$ cat config.mk
export PLATFORM = asap7
export DESIGN_NAME = mem_port_arbiter_flat
export DESIGN_NICKNAME = d
export VERILOG_FILES = /design/src/rtl/mem_port_arbiter_if.sv /design/src/rtl/mem_port_arbiter.sv /design/src/flat_wrapper.sv
export SDC_FILE = /design/constraint.sdc
export NUM_CORES = 1
export LEC_CHECK = 0
export BUFFER_PORTS_ARGS = -buffer_cell BUFx2_ASAP7_75t_R
export CAP_MARGIN = 40
export CORE_MARGIN = 1.2
export CORE_UTILIZATION = 37
export CORNER = BC
export CTS_CLUSTER_DIAMETER = 40
export DETAILED_ROUTE_END_ITERATION = 10
export HOLD_SLACK_MARGIN = 3.0
export PLACE_DENSITY_LB_ADDON = 0.12
export SLEW_MARGIN = 5
export SYNTH_ARGS = -nofsm -noshare
export SYNTH_HDL_FRONTEND = slang
export SYNTH_SLANG_ARGS = --single-unit
export TNS_END_PERCENT = 5
$ cat constraint.sdc
# times in ps, capacitances in fF
create_clock -name clk -period 234 [get_ports clk]
set_input_delay 11.7 -clock clk [delete_from_list [all_inputs] [get_ports clk]]
set_output_delay 11.7 -clock clk [all_outputs]
set_load 5 [all_outputs]
$ cat src/rtl/mem_port_arbiter_if.sv
// Bus bundle for mem_port_arbiter: two requester ports, the shared response and the memory drive.
// slave = arbiter side, master = requesters plus memory.
interface mem_port_arbiter_if #(
  parameter int word_size = 8,
  parameter int addr_size = 8
);
  logic                 req0;
  logic                 we0;
  logic [addr_size-1:0] addr0;
  logic [word_size-1:0] wdata0;
  logic                 req1;
  logic                 we1;
  logic [addr_size-1:0] addr1;
  logic [word_size-1:0] wdata1;
  logic                 gnt0;
  logic                 gnt1;
  logic                 ack0;
  logic                 ack1;
  logic [word_size-1:0] rdata;
  logic [addr_size-1:0] mem_addr;
  logic [word_size-1:0] mem_wdata;
  logic                 mem_we;
  logic [word_size-1:0] mem_rdata;

  modport slave (
    input  req0, we0, addr0, wdata0,
    input  req1, we1, addr1, wdata1,
    input  mem_rdata,
    output gnt0, gnt1, ack0, ack1, rdata,
    output mem_addr, mem_wdata, mem_we
  );

  modport master (
    output req0, we0, addr0, wdata0,
    output req1, we1, addr1, wdata1,
    output mem_rdata,
    input  gnt0, gnt1, ack0, ack1, rdata,
    input  mem_addr, mem_wdata, mem_we
  );
endinterface

$ cat src/rtl/mem_port_arbiter.sv
// Two-port arbiter in front of a single-port synchronous memory; one access per 3 cycles.
// Optional macro ARB_ROUND_ROBIN_EN: round-robin on contention, otherwise port 0 has fixed priority.
module mem_port_arbiter #(
  parameter int word_size = 8,
  parameter int addr_size = 8
) (
  input  logic                   clk,
  input  logic                   rst,
  mem_port_arbiter_if.slave      bus
);

  typedef enum logic [1:0] {
    IDLE   = 2'd0,
    ACCESS = 2'd1,
    RESP   = 2'd2
  } state_t;

  state_t               r_state;
  state_t               w_next;

  logic                 r_gnt0;
  logic                 r_gnt1;
  logic                 r_ack0;
  logic                 r_ack1;
  logic                 r_wr;
  logic [word_size-1:0] r_rdata;
  logic [addr_size-1:0] r_mem_addr;
  logic [word_size-1:0] r_mem_wdata;
  logic                 r_mem_we;

  logic                 w_start;
  logic                 w_win1;

`ifdef ARB_ROUND_ROBIN_EN
  logic                 r_last;
  // On contention, serve the port that did not win last time.
  assign w_win1 = bus.req1 & (~bus.req0 | ~r_last);
`else
  assign w_win1 = bus.req1 & ~bus.req0;
`endif

  assign w_start = (r_state == IDLE) & (bus.req0 | bus.req1);

  always_ff @(posedge clk or negedge rst) begin
    if (!rst) r_state <= IDLE;
    else      r_state <= w_next;
  end

  always_comb begin
    w_next = r_state;
    case (r_state)
      IDLE:    if (w_start) w_next = ACCESS;
      ACCESS:  w_next = RESP;
      RESP:    w_next = IDLE;
      default: w_next = IDLE;
    endcase
  end

  // mem_we is dropped on leaving ACCESS so the memory sees exactly one write edge.
  always_ff @(posedge clk or negedge rst) begin
    if (!rst) begin
      r_gnt0      <= 1'b0;
      r_gnt1      <= 1'b0;
      r_ack0      <= 1'b0;
      r_ack1      <= 1'b0;
      r_wr        <= 1'b0;
      r_rdata     <= '0;
      r_mem_addr  <= '0;
      r_mem_wdata <= '0;
      r_mem_we    <= 1'b0;
`ifdef ARB_ROUND_ROBIN_EN
      r_last      <= 1'b1;
`endif
    end else begin
      r_ack0 <= 1'b0;
      r_ack1 <= 1'b0;
      case (r_state)
        IDLE: begin
          if (w_start) begin
            r_mem_addr  <= w_win1 ? bus.addr1  : bus.addr0;
            r_mem_wdata <= w_win1 ? bus.wdata1 : bus.wdata0;
            r_mem_we    <= w_win1 ? bus.we1    : bus.we0;
            r_wr        <= w_win1 ? bus.we1    : bus.we0;
            r_gnt0      <= ~w_win1;
            r_gnt1      <= w_win1;
`ifdef ARB_ROUND_ROBIN_EN
            r_last      <= w_win1;
`endif
          end
        end
        ACCESS: begin
          r_mem_we <= 1'b0;
        end
        RESP: begin
          if (!r_wr) r_rdata <= bus.mem_rdata;
          r_ack0 <= r_gnt0;
          r_ack1 <= r_gnt1;
          r_gnt0 <= 1'b0;
          r_gnt1 <= 1'b0;
        end
        default: ;
      endcase
    end
  end

  assign bus.gnt0      = r_gnt0;
  assign bus.gnt1      = r_gnt1;
  assign bus.ack0      = r_ack0;
  assign bus.ack1      = r_ack1;
  assign bus.rdata     = r_rdata;
  assign bus.mem_addr  = r_mem_addr;
  assign bus.mem_wdata = r_mem_wdata;
  assign bus.mem_we    = r_mem_we;

endmodule
$ cat src/flat_wrapper.sv
// flat-port wrapper written by rule: the top's interface ports become plain ports
module mem_port_arbiter_flat 
#(
  parameter int word_size = 8,
  parameter int addr_size = 8
)
  (clk, rst, bus_req0, bus_we0, bus_addr0, bus_wdata0, bus_req1, bus_we1, bus_addr1, bus_wdata1, bus_mem_rdata, bus_gnt0, bus_gnt1, bus_ack0, bus_ack1, bus_rdata, bus_mem_addr, bus_mem_wdata, bus_mem_we);
  mem_port_arbiter_if #(.word_size(word_size), .addr_size(addr_size)) bus_i ();
  input  logic clk;
  input  logic rst;
  input wire logic [$bits(bus_i.req0)-1:0] bus_req0;
  input wire logic [$bits(bus_i.we0)-1:0] bus_we0;
  input wire logic [$bits(bus_i.addr0)-1:0] bus_addr0;
  input wire logic [$bits(bus_i.wdata0)-1:0] bus_wdata0;
  input wire logic [$bits(bus_i.req1)-1:0] bus_req1;
  input wire logic [$bits(bus_i.we1)-1:0] bus_we1;
  input wire logic [$bits(bus_i.addr1)-1:0] bus_addr1;
  input wire logic [$bits(bus_i.wdata1)-1:0] bus_wdata1;
  input wire logic [$bits(bus_i.mem_rdata)-1:0] bus_mem_rdata;
  output wire logic [$bits(bus_i.gnt0)-1:0] bus_gnt0;
  output wire logic [$bits(bus_i.gnt1)-1:0] bus_gnt1;
  output wire logic [$bits(bus_i.ack0)-1:0] bus_ack0;
  output wire logic [$bits(bus_i.ack1)-1:0] bus_ack1;
  output wire logic [$bits(bus_i.rdata)-1:0] bus_rdata;
  output wire logic [$bits(bus_i.mem_addr)-1:0] bus_mem_addr;
  output wire logic [$bits(bus_i.mem_wdata)-1:0] bus_mem_wdata;
  output wire logic [$bits(bus_i.mem_we)-1:0] bus_mem_we;
  assign bus_i.req0 = bus_req0;
  assign bus_i.we0 = bus_we0;
  assign bus_i.addr0 = bus_addr0;
  assign bus_i.wdata0 = bus_wdata0;
  assign bus_i.req1 = bus_req1;
  assign bus_i.we1 = bus_we1;
  assign bus_i.addr1 = bus_addr1;
  assign bus_i.wdata1 = bus_wdata1;
  assign bus_i.mem_rdata = bus_mem_rdata;
  assign bus_gnt0 = bus_i.gnt0;
  assign bus_gnt1 = bus_i.gnt1;
  assign bus_ack0 = bus_i.ack0;
  assign bus_ack1 = bus_i.ack1;
  assign bus_rdata = bus_i.rdata;
  assign bus_mem_addr = bus_i.mem_addr;
  assign bus_mem_wdata = bus_i.mem_wdata;
  assign bus_mem_we = bus_i.mem_we;
  mem_port_arbiter #(.word_size(word_size), .addr_size(addr_size)) u_core (.clk(clk), .rst(rst), .bus(bus_i));
endmodule
Word-level counts from Yosys, hierarchy flattened:

Cells that the tools add are included.

* output and inout bits: 29
* register bits: 32

* bitwise operators: 6
* multiplexer cells: 13
* reduce and logical (&&, ||, !) cells: 7
* eq/ne operators: 3

Operators with widths (number)
* $mux W8: 2
* $reduce_and A2 Y1: 4
* $mux W1: 6
* $pmux W1 S2: 3
* $pmux W2 S2: 1
* $reduce_bool A2 Y1: 2
* $not A1 Y1: 3
* $and A1 B1 Y1: 2
* $eq A2 B1 Y1 const B: 1
* $eq A2 B2 Y1 const B: 1
* $logic_not A2 Y1: 1
* $mux W2: 1
* $ne A2 B1 Y1 const B: 1
* $or A1 B1 Y1: 1

Depth between registers and ports, before layout:

Gate-level depths: netlist (run 1).

* depth after elaboration: 5
* gate-level depth with buffers: 8
* depth with buffers taken out: 5

Worst setup path before layout (run 1):

No wires, ideal clock.

* kind: register to register
* start: reg u_core.r_state[0]
* end: reg u_core.r_mem_addr[5], in the netlist u_core.bus.mem_addr[5]
* required time: 219.2 ps
* buffers on the path: 2
* arrival time: 159.4 ps
* path slack: 59.8 ps
* cell stages (with the launch flop): 8
* setup time: 14.8 ps
* path through: DFFASRHQNx1 -> INVx1 -> OR3x1 -> BUFx6f -> INVx6 -> BUFx12f -> OR2x2 -> OA31x2

* cells in the longest elaborated chain, start to end: 3

RTL lines
* start: declaration: RTL line mem_port_arbiter.sv:18 `state_t r_state;`
* start signal: assignment: RTL line mem_port_arbiter.sv:46 `else r_state <= w_next;`
* $logic_not A2 Y1 (*): RTL line mem_port_arbiter.sv:42, mem_port_arbiter.sv:77
* $and A1 B1 Y1: RTL line mem_port_arbiter.sv:42 `assign w_start = (r_state == IDLE) & (bus.req0 | bus.req1);`
* $reduce_and A2 Y1 (no source line) (*)
* end signal: assignment: RTL line mem_port_arbiter.sv:80 `r_mem_addr <= w_win1 ? bus.addr1 : bus.addr0;`
* end: declaration: RTL line mem_port_arbiter.sv:27 `logic [addr_size-1:0] r_mem_addr;`

Mark *: on every way between the ends. The rest lies on a longest branch, timed or not.
A chain may end at the register's enable or synchronous reset.

Final worst setup path (run 1):

* start: reg u_core.r_state[1]
* end: reg u_core.r_mem_addr[6], in the netlist u_core.bus.mem_addr[6]

Same word-level chain as after synthesis.

==> results of run 1 <==
[state kept, by name, indices dropped and copies added (netlist names)]
name                  cells
u_core.r_wr               1
u_core.bus.rdata          8
u_core.r_state            2
u_core.bus.ack1           1
u_core.bus.gnt0           1
u_core.bus.ack0           1
u_core.bus.mem_we         1
u_core.bus.mem_addr       8
u_core.bus.mem_wdata      8
u_core.bus.gnt1           1
[power by group through the flow]
| stage | clock network, mW | registers, mW | logic, mW |
|---|---|---|---|
| 6_report | 0.0884 | 0.393 | 0.763 |
| 5_1_grt | 0.0957 | 0.398 | 0.796 |
| 4_1_cts | 0.0910 | 0.394 | 0.767 |
| 3_3_place_gp | 0 | 0.399 | 0.680 |
| 2_1_floorplan | 0 | 0.391 | 0.560 |
| 3_5_place_dp | 0 | 0.400 | 0.684 |
[worst max-delay path, stage by stage (launching register included)]
cell and delay, ps:
DFFASRHQNx1 59, INVx1 36, OR3x1 29, BUFx3 33, OA31x2 31, BUFx2 13
[synthesized netlist by cell type]
library cell / count
AND4x1: 8
AO32x1: 1
INVx6: 1
AO31x2: 1
OR3x1: 2
BUFx2: 9
AO22x1: 1
OA21x2: 16
AO21x1: 11
AOI21x1: 1
NOR2x1: 1
TIEHIx1: 1
OR2x2: 17
DFFASRHQNx1: 32
AND2x2: 2
INVx1: 35
BUFx12f: 1
AND3x1: 18
OA31x2: 17
BUFx6f: 2
NOR2x2: 1
[worst paths after layout]
path	end	slack (ps)	depth (start not counted)
max	u_core.bus.mem_addr[6]	17	5
min	u_core.bus.rdata[4]	7	4
max reg2reg	u_core.bus.mem_addr[6]	17	5
min reg2reg	u_core.bus.rdata[4]	40	1
max in group asynchronous	u_core.bus.rdata[3]	173	4
min in group asynchronous	u_core.r_wr	12	3
[area by class of cell]
cell class | instances | share of cell area
tie | 32 | 0.03731
timing repair buffer | 121 | 0.2359
inverter | 36 | 0.04392
multi-input combinational | 97 | 0.3031
clock buffer | 5 | 0.009716
tap | 60 | 0.04664
sequential | 32 | 0.3234
[per-layer routing]
| layer | wire length [microns] | track usage |
|---|---|---|
| M3 | 249 | 0.1116 |
| M7 | 0 | 0 |
| M5 | 39 | 0.02752 |
| M6 | 0 | 0 |
| M2 | 237 | 0.1291 |
| M4 | 60 | 0.03358 |
[through the flow]
stage / util / setup slack (ps)
3_5_place_dp: 0.4996 / 34.37
5_1_grt: 0.5533 / 9.556
4_1_cts: 0.5533 / 18.96
6_report: 0.5533 / 17.26
2_1_floorplan: - / 59.82
3_3_place_gp: 0.4996 / 35.53
[cells in the final DEF (no fill, tap or decap), drive strengths merged]
master       n
AO32         1
AO22         1
BUF        126
TIEHI       32
DFFASRHQN   32
OR2         17
AND2         2
OA21        16
OR3          2
AND3        18
INV         36
AOI21        1
AO21        11
OA31        17
AND4         8
NOR2         2
AO31         1
[what timing repair did]
action,CTS,global route
endpoints found under the hold margin,57,0
gates resized for setup,0,0
setup buffers,0,0
hold buffers,45,0
[cells by family (layout without fill, tap and decap cells)]
| family | count (synthesis) | in the layout |
|---|---|---|
| compound gates | 48 | 48 |
| flops | 32 | 32 |
| buf+inv | 48 | 162 |
| other cells | 1 | 32 |
| simple gates | 49 | 49 |
==> qor.yml, run 1 <==
outcome:
  status: "completed"
yosys:
  yosys-top-cells-area: "DFFASRHQNx1 (46%), OA31x2 (14%), OA21x2 (6.2%)"
  synth_xor_area_frac: 0
  ys_types: 21
  synth.top_cell.area_share: 0.4594
  synth_compound_area_frac: 0.2617
  postSynthAreaPerCell_sq_um: 0.1483
  synth_fa_ha_area_frac: 0
  synth_warnings: 1
  synth_comb_area_leader: "compound AO/OA/AOI/OAI gates"
  syn_area_sq_um: 26.40
  seq_area_frac_synth: 0.4594
  synth-seq-cells: 32
  yosys.area_share.simple: 0.1690
  synth_largest_area_cell: "DFFASRHQNx1"
  syn_inst: 178
cts:
  cts_tree: "done"
  cts_max_level: 2
  insertion_delay_ps: 35
  clk_path_buf_depth: 2
  cts_buffers: 5
  cts_root_buf: "BUFx2"
  clkSlewWorstSetupHoldPaths_ps: 19
  cts.sinks: 32
timing:
  clock_skew_ps: 2.543
  maxSlewHeadroom: 0.6796
  fmax_ghz: 4.614
  rsz0062_at_grt: "no"
  period_share: 0.9262
  min_period_ps: 216.7
  max_slew.worst_pin.slew_ps: 102.5
  tns_ps: 0
  slew_viol_final: 0
  hold_viol: 0
  finalSetupViolCount: 0
  hold_slack_ps: 6.717
power_and_ir_drop:
  irDropWorstVdd_mv: 5.725
  finalPower_mw: 1.245
  p_switching_mw: 0.4979
  clkPwrFrac: 0.071
  p_leak_nw: 17.23
  p_int_mw: 0.7467
  combPwrFrac: 0.613
  p_sw_frac: 0.4000
  power_density_nw_per_um2: 33170
  sequentialPowerShare: 0.316
global_route:
  global_route.usage.total: 0.06118
  grt_pass1_wl_microns: 951
  overflow: 0
  grt_pass1_vias: 2106
  grt_max_degree: 31
die:
  die-area_sq_um: 117.7
  die_x_microns: 10.85
  fp.coreArea_sq_um: 67.80
  pin_count: 75
  die_h_microns: 10.85
  start_util: 0.3895
  rows: 30
setup_path:
  start_kind: "flip-flop"
  worstSetupEndpointType: "flip-flop"
  r2r-start: "u_core.r_state[1]"
  crit_type: "reg2reg"
  crit_required_ps: 257
  worstPathArrival_ps: 240
  startpoint: "u_core.r_state[1]"
  path_max_fanout: 17
flow_run:
  cap_violations: 0
finish:
  finalNonFillerCells: 383
  final_cell_area_sq_um: 37.51
  final_net_count: 371
  insertedDiodeCount: 0
  multi_input_area_sq_um: 11.37
  layout-drive-gt1-share: 0.5604
  fillers: 417
  area_delta_synth_final_pct: 42.08
  register_area_sq_um: 12.13
placement:
  post_dp_cell_area_sq_um: 33.87
  gp_congestion: 0.5467
  portBuffers: 74
  dpl.hpwl_microns: 426
  dp.cells: 333
detailed_routing:
  wirelength_microns: 586
  via_per_inst: 5.590
  drc: 0
  drt-pass1-iter-count: 3
  ant_nets: 0
  vias: 2141
  drt-initial-drc-count: 17
  wl_per_cell_microns: 1.530
worst_hold_path:
  min_from: "bus_mem_rdata[4]"
  worstHoldPathType: "in2reg"
Note: power is estimated with default switching activity, not from simulation.
==> run 2: changes to the inputs <==
--- a/config.mk
+++ b/config.mk
@@ -5,6 +5,7 @@
 export SDC_FILE = /design/constraint.sdc
 export NUM_CORES = 1
 export LEC_CHECK = 0
+export ABC_AREA = 1
 export BUFFER_PORTS_ARGS = -buffer_cell BUFx2_ASAP7_75t_R
 export CAP_MARGIN = 40
 export CORE_MARGIN = 1.2
@@ -14,7 +15,6 @@
 export DETAILED_ROUTE_END_ITERATION = 10
 export HOLD_SLACK_MARGIN = 3.0
 export PLACE_DENSITY_LB_ADDON = 0.12
-export SLEW_MARGIN = 5
 export SYNTH_ARGS = -nofsm -noshare
 export SYNTH_HDL_FRONTEND = slang
 export SYNTH_SLANG_ARGS = --single-unit
==> qor.yml, run 2 <==
yosys:
  postSynthAreaPerCell_sq_um: 0.1362
  synthArstFlopShare: 1.000
  ys_types: 18
  synth-seq-cells: 32
  synth.top_cell.area_share: 0.4430
  ys_top_cells_by_count: "INVx1 (42), OAI21x1 (42), DFFASRHQNx1 (32)"
  ys.flop_type: "DFFASRHQNx1"
  seq_area_frac_synth: 0.4430
  syn_inst: 201
  synth_warnings: 1
  yosys-top-cells-area: "DFFASRHQNx1 (44%), OAI21x1 (18%), INVx1 (6.7%)"
  synth_largest_area_cell: "DFFASRHQNx1"
  syn_area_sq_um: 27.38
flow_run:
  cap_violations: 0
cts:
  insertion_delay_ps: 38
  cts_tree: "done"
  cts_buffers: 5
  cts-resized-gates: 0
  cts.sinks: 32
  cts_root_buf: "BUFx2"
  cts_setup_buffers: 0
  clkSlewWorstSetupHoldPaths_ps: 23
  clk_path_buf_depth: 2
  cts_max_level: 2
placement:
  dpl.hpwl_microns: 428.4
  gp_congestion: 0.5245
  dp_slack_ps: 57.87
  post_dp_cell_area_sq_um: 35.37
  dp.cells: 364
  portBuffers: 74
detailed_routing:
  dr_wl_m4_microns: 52
  ant_nets: 0
  drt-initial-drc-count: 29
  drt-pass1-iter-count: 3
  vias: 2249
  via_per_inst: 5.100
  wl_per_cell_microns: 1.354
  wirelength_microns: 597
  drc: 0
  wl_m3_microns: 291
  wl_m2_microns: 213
timing:
  rsz0062_at_grt: "no"
  tns_ps: 0
  period_share: 0.8274
  min_period_ps: 193.6
  maxSlewHeadroom: 0.7267
  hold_viol: 0
  slew_viol_final: 0
  fmax_ghz: 5.165
  layout_setup_ws_ps: 40.40
  max_slew.worst_pin.slew_ps: 87.44
  finalSetupViolCount: 0
  clock_skew_ps: 2.963
worst_hold_path:
  worstHoldPathType: "in2reg"
  hold_depth: 5
  min_from: "bus_mem_rdata[7]"
finish:
  final_net_count: 424
  final_common_cell: "BUFx2"
  fin_util: 0.5768
  layout-drive-gt1-share: 0.4512
  area_delta_synth_final_pct: 50.43
  finalNonFillerCells: 441
  final_cell_mix: "BUFx2 (148), INVx1 (42), OAI21x1 (42), DFFASRHQNx1 (32), TIEHIx1 (32)"
  final_cell_area_sq_um: 41.19
  insertedDiodeCount: 0
setup_path:
  r2r-start: "u_core.r_state[1]"
  start_kind: "flip-flop"
  worstSetupEndpointType: "flip-flop"
  worstPathArrival_ps: 218
  crit_type: "reg2reg"
  path_max_fanout: 14
  startpoint: "u_core.r_state[1]"
  reg2reg_depth: 6
  reg2reg_setup_slack_ps: 40
  setup.worst_path.end: "u_core.bus.mem_addr[1]"
  r2r_end: "u_core.bus.mem_addr[1]"
  crit_required_ps: 259
die:
  die_h_microns: 11.00
  rows: 31
  die-area_sq_um: 121.0
  pin_count: 75
  start_util: 0.3834
  fp.coreArea_sq_um: 71.41
  die_x_microns: 11.00
global_route:
  grt_pass1_vias: 2345
  overflow: 0
  grt_max_degree: 27
  grt_pass1_wl_microns: 998
  global_route.usage.total: 0.06393
power_and_ir_drop:
  p_leak_nw: 18.57
  power_density_nw_per_um2: 32620
  irDropWorstVdd_mv: 5.929
outcome:
  status: "completed"
==> run 2: changes by cell type after synthesis, moves of 4 or more <==
cell	previous run	this run
OAI21x1	0	42
NAND2x1	0	19
NOR2x1	1	19
OA31x2	17	0
AND3x1	18	2
OA21x2	16	0
OR2x2	17	1
NAND2x2	0	11
AND4x1	8	0
INVx1	35	42
AO21x1	11	16
BUFx2	9	5
==> run 2: layout make-up <==
cell class                      count  area, sq um
Fill cell                         456        30.22
Multi-Input combinational cell    116        12.31
Sequential cell                    32        12.13
Timing Repair Buffer              148        10.86
Inverter                           43        1.895
Tap cell                           62        1.808
Tie cell                           32        1.400
Clock buffer                        7       0.7144
Clock inverter                      1      0.07290
==> run 2: power breakdown <==
group / switching, mW / internal (mW)
Clock: 0.0721 / 0.0693
Combinational: 0.504 / 0.310
Sequential: 0.0432 / 0.345
==> run 2: through the flow <==
stage | power, mW | hold WS [ps]
2_1_floorplan | 0.9789 | -5.204
3_3_place_gp | 1.125 | 24.77
3_5_place_dp | 1.129 | 25.03
4_1_cts | 1.355 | 5.753
5_1_grt | 1.395 | 4.833
6_report | 1.344 | 6.657
==> run 2: layer usage <==
layer / global-route usage / part of all wire
M7: 0 / 0
M6: 0 / 0
M5: 0.03064 / 0.067
M4: 0.03090 / 0.087
M3: 0.1305 / 0.49
M2: 0.1213 / 0.36
==> run 2: repair_timing <==
item                                    in CTS  in global routing
hold endpoints to repair                    58                  0
hold buffers                                69                  0
endpoints found under the setup margin       0                  0
==> run 2: how the worst min path moves through the flow <==
stage / endpoint / slack (ps)
2_1_floorplan: u_core.bus.ack0 / -5
3_5_place_dp: u_core.bus.rdata[7] / 25
5_1_grt: u_core.bus.rdata[1] / 5
4_1_cts: u_core.bus.rdata[0] / 6
3_3_place_gp: u_core.bus.rdata[7] / 25
6_report: u_core.bus.rdata[7] / 7
==> run 2: kinds of logic after synthesis <==
| family | share of synthesized area |
|---|---|
| other cells | 0.001597 |
| buf+inv | 0.1060 |
| simple gates | 0.2002 |
| compound gates | 0.2492 |
| flops | 0.4430 |
==> run 2: worst max-delay path: stages (launching register included) <==
cell         delay (ps)
DFFASRHQNx1          64
NAND2x2              13
NOR2x2               38
BUFx3                31
NAND2x1               9
OAI21x1               9
BUFx2                14
==> run 3: changes to the inputs <==
--- a/config.mk
+++ b/config.mk
@@ -5,7 +5,7 @@
 export SDC_FILE = /design/constraint.sdc
 export NUM_CORES = 1
 export LEC_CHECK = 0
-export ABC_AREA = 1
+export ABC_AREA = 0
 export BUFFER_PORTS_ARGS = -buffer_cell BUFx2_ASAP7_75t_R
 export CAP_MARGIN = 40
 export CORE_MARGIN = 1.2
==> constraint.sdc (replaced) <==
# times in ps, capacitances in fF
create_clock -name clk -period 200 [get_ports clk]
set_input_delay 10 -clock clk [delete_from_list [all_inputs] [get_ports clk]]
set_output_delay 10 -clock clk [all_outputs]
set_load 5 [all_outputs]
==> qor.yml, run 3 (same netlist as run 1, synthesis figures left out) <==
outcome:
  status: "completed"
cts:
  cts-resized-gates: 0
  insertion_delay_ps: 38
  cts_buffers: 5
  cts_tree: "done"
  cts_max_level: 2
  cts_root_buf: "BUFx2"
  cts.sinks: 32
  clkSlewWorstSetupHoldPaths_ps: 25
  clk_path_buf_depth: 2
timing:
  clock_skew_ps: 3.550
  rsz0062_at_grt: "no"
  min_period_ps: 179.0
  fmax_ghz: 5.585
  period_share: 0.8952
  max_slew.worst_pin.slew_ps: 102.2
  hold_viol: 0
  finalSetupViolCount: 0
  maxSlewHeadroom: 0.6805
  tns_ps: 0
  slew_viol_final: 0
finish:
  layout-drive-gt1-share: 0.5786
  final_common_cell: "BUFx2"
  fin_util: 0.5723
  area_delta_synth_final_pct: 46.94
  insertedDiodeCount: 0
  final_cell_mix: "BUFx2 (129), INVx1 (35), DFFASRHQNx1 (32), TIEHIx1 (32), AND3x1 (18)"
  final_net_count: 382
  fillers: 388
flow_run:
  cap_violations: 0
setup_path:
  worstSetupEndpointType: "flip-flop"
  worstPathArrival_ps: 205
  crit_type: "reg2reg"
  start_kind: "flip-flop"
  crit_required_ps: 226
  path_max_fanout: 17
detailed_routing:
  ant_nets: 0
  wirelength_microns: 622
  drt-initial-drc-count: 35
  vias: 2198
  drc: 0
  drt-pass1-iter-count: 2
  wl_per_cell_microns: 1.567
  via_per_inst: 5.537
global_route:
  grt_util_m4: 0.02992
  global_route.usage.total: 0.06469
  overflow: 0
  grt_max_degree: 33
  grt_pass1_vias: 2145
  use_m3: 0.1198
  m2_usage: 0.1416
  grt_pass1_wl_microns: 1004
  busiest_layer: "M2"
die:
  start_util: 0.3895
  rows: 30
  die-area_sq_um: 117.7
  die_x_microns: 10.85
  pin_count: 75
  die_h_microns: 10.85
  fp.coreArea_sq_um: 67.80
worst_hold_path:
  worstHoldPathType: "in2reg"
power_and_ir_drop:
  irDropWorstVdd_mv: 8.673
  power_density_nw_per_um2: 39420
  p_leak_nw: 18.21
placement:
  portBuffers: 74
  dpl.hpwl_microns: 454
  gp_congestion: 0.5134
## run 3: power by group
part	switching [mW]	internal [mW]	leakage (nW)
logic	0.469	0.441	13.9
clock network	0.0891	0.0733	0.560
registers	0.0479	0.409	3.76
total	0.606	0.924	18.2
## run 3: per-stage QoR
stage	cell area, sq um	cells	hold slack, ps	setup slack [ps]	power [mW]
after global placement	34.39	339	30.38	39.58	1.275
after detailed placement	34.39	339	31.22	37.58	1.281
after CTS	38.58	394	3.444	21.28	1.536
after floorplan	27.76	209	-6.904	25.82	1.113
final	38.80	397	4.949	20.95	1.529
after global routing	38.80	397	3.147	13.84	1.584
## run 3: area by class of cell
type	count	area, sq um	area share
clock buffer	6	0.5978	0.01541
clock inverter	2	0.1604	0.004134
inverter	36	1.648	0.04247
multi-input combinational	97	11.37	0.2931
sequential	32	12.13	0.3127
tap	60	1.750	0.04510
tie	32	1.400	0.03608
timing repair buffer	132	9.739	0.2510
## run 3: worst paths after layout
| path | slack [ps] | start | to | cells past startpoint |
|---|---|---|---|---|
| worst max-delay path | 21 | u_core.r_state[0] | u_core.bus.mem_addr[6] | 5 |
| worst min-delay path | 5 | bus_mem_rdata[1] | u_core.bus.rdata[1] | 4 |
| worst max register to register | 21 | u_core.r_state[0] | u_core.bus.mem_addr[6] | 5 |
| worst min register to register | 40 | u_core.bus.rdata[4] | u_core.bus.rdata[4] | 1 |
| max in group asynchronous | 169 | rst | u_core.bus.mem_wdata[6] | 3 |
| min in group asynchronous | 6 | rst | u_core.bus.rdata[3] | 3 |
## run 3: per-layer routing
layer  vias up  wire [microns]  part of all wire
M4          42              57             0.092
M6           0               0                 0
M7           -               0                 0
M2        1151             260              0.42
M5           0              37             0.059
M1         873               -                 -
M3         132             267              0.43
## run 3: critical path, stage by stage (launching register included)
cell and delay [ps]:
DFFASRHQNx1 46, INVx1 17, OR3x1 24, BUFx3 33
OA31x2 30, BUFx2 13
## run 3: timing repair
| action | 4_1_cts | 5_1_grt |
|---|---|---|
| hold buffers | 47 | 3 |
| hold endpoints to repair | 60 | 3 |
| setup buffers | 0 | 0 |
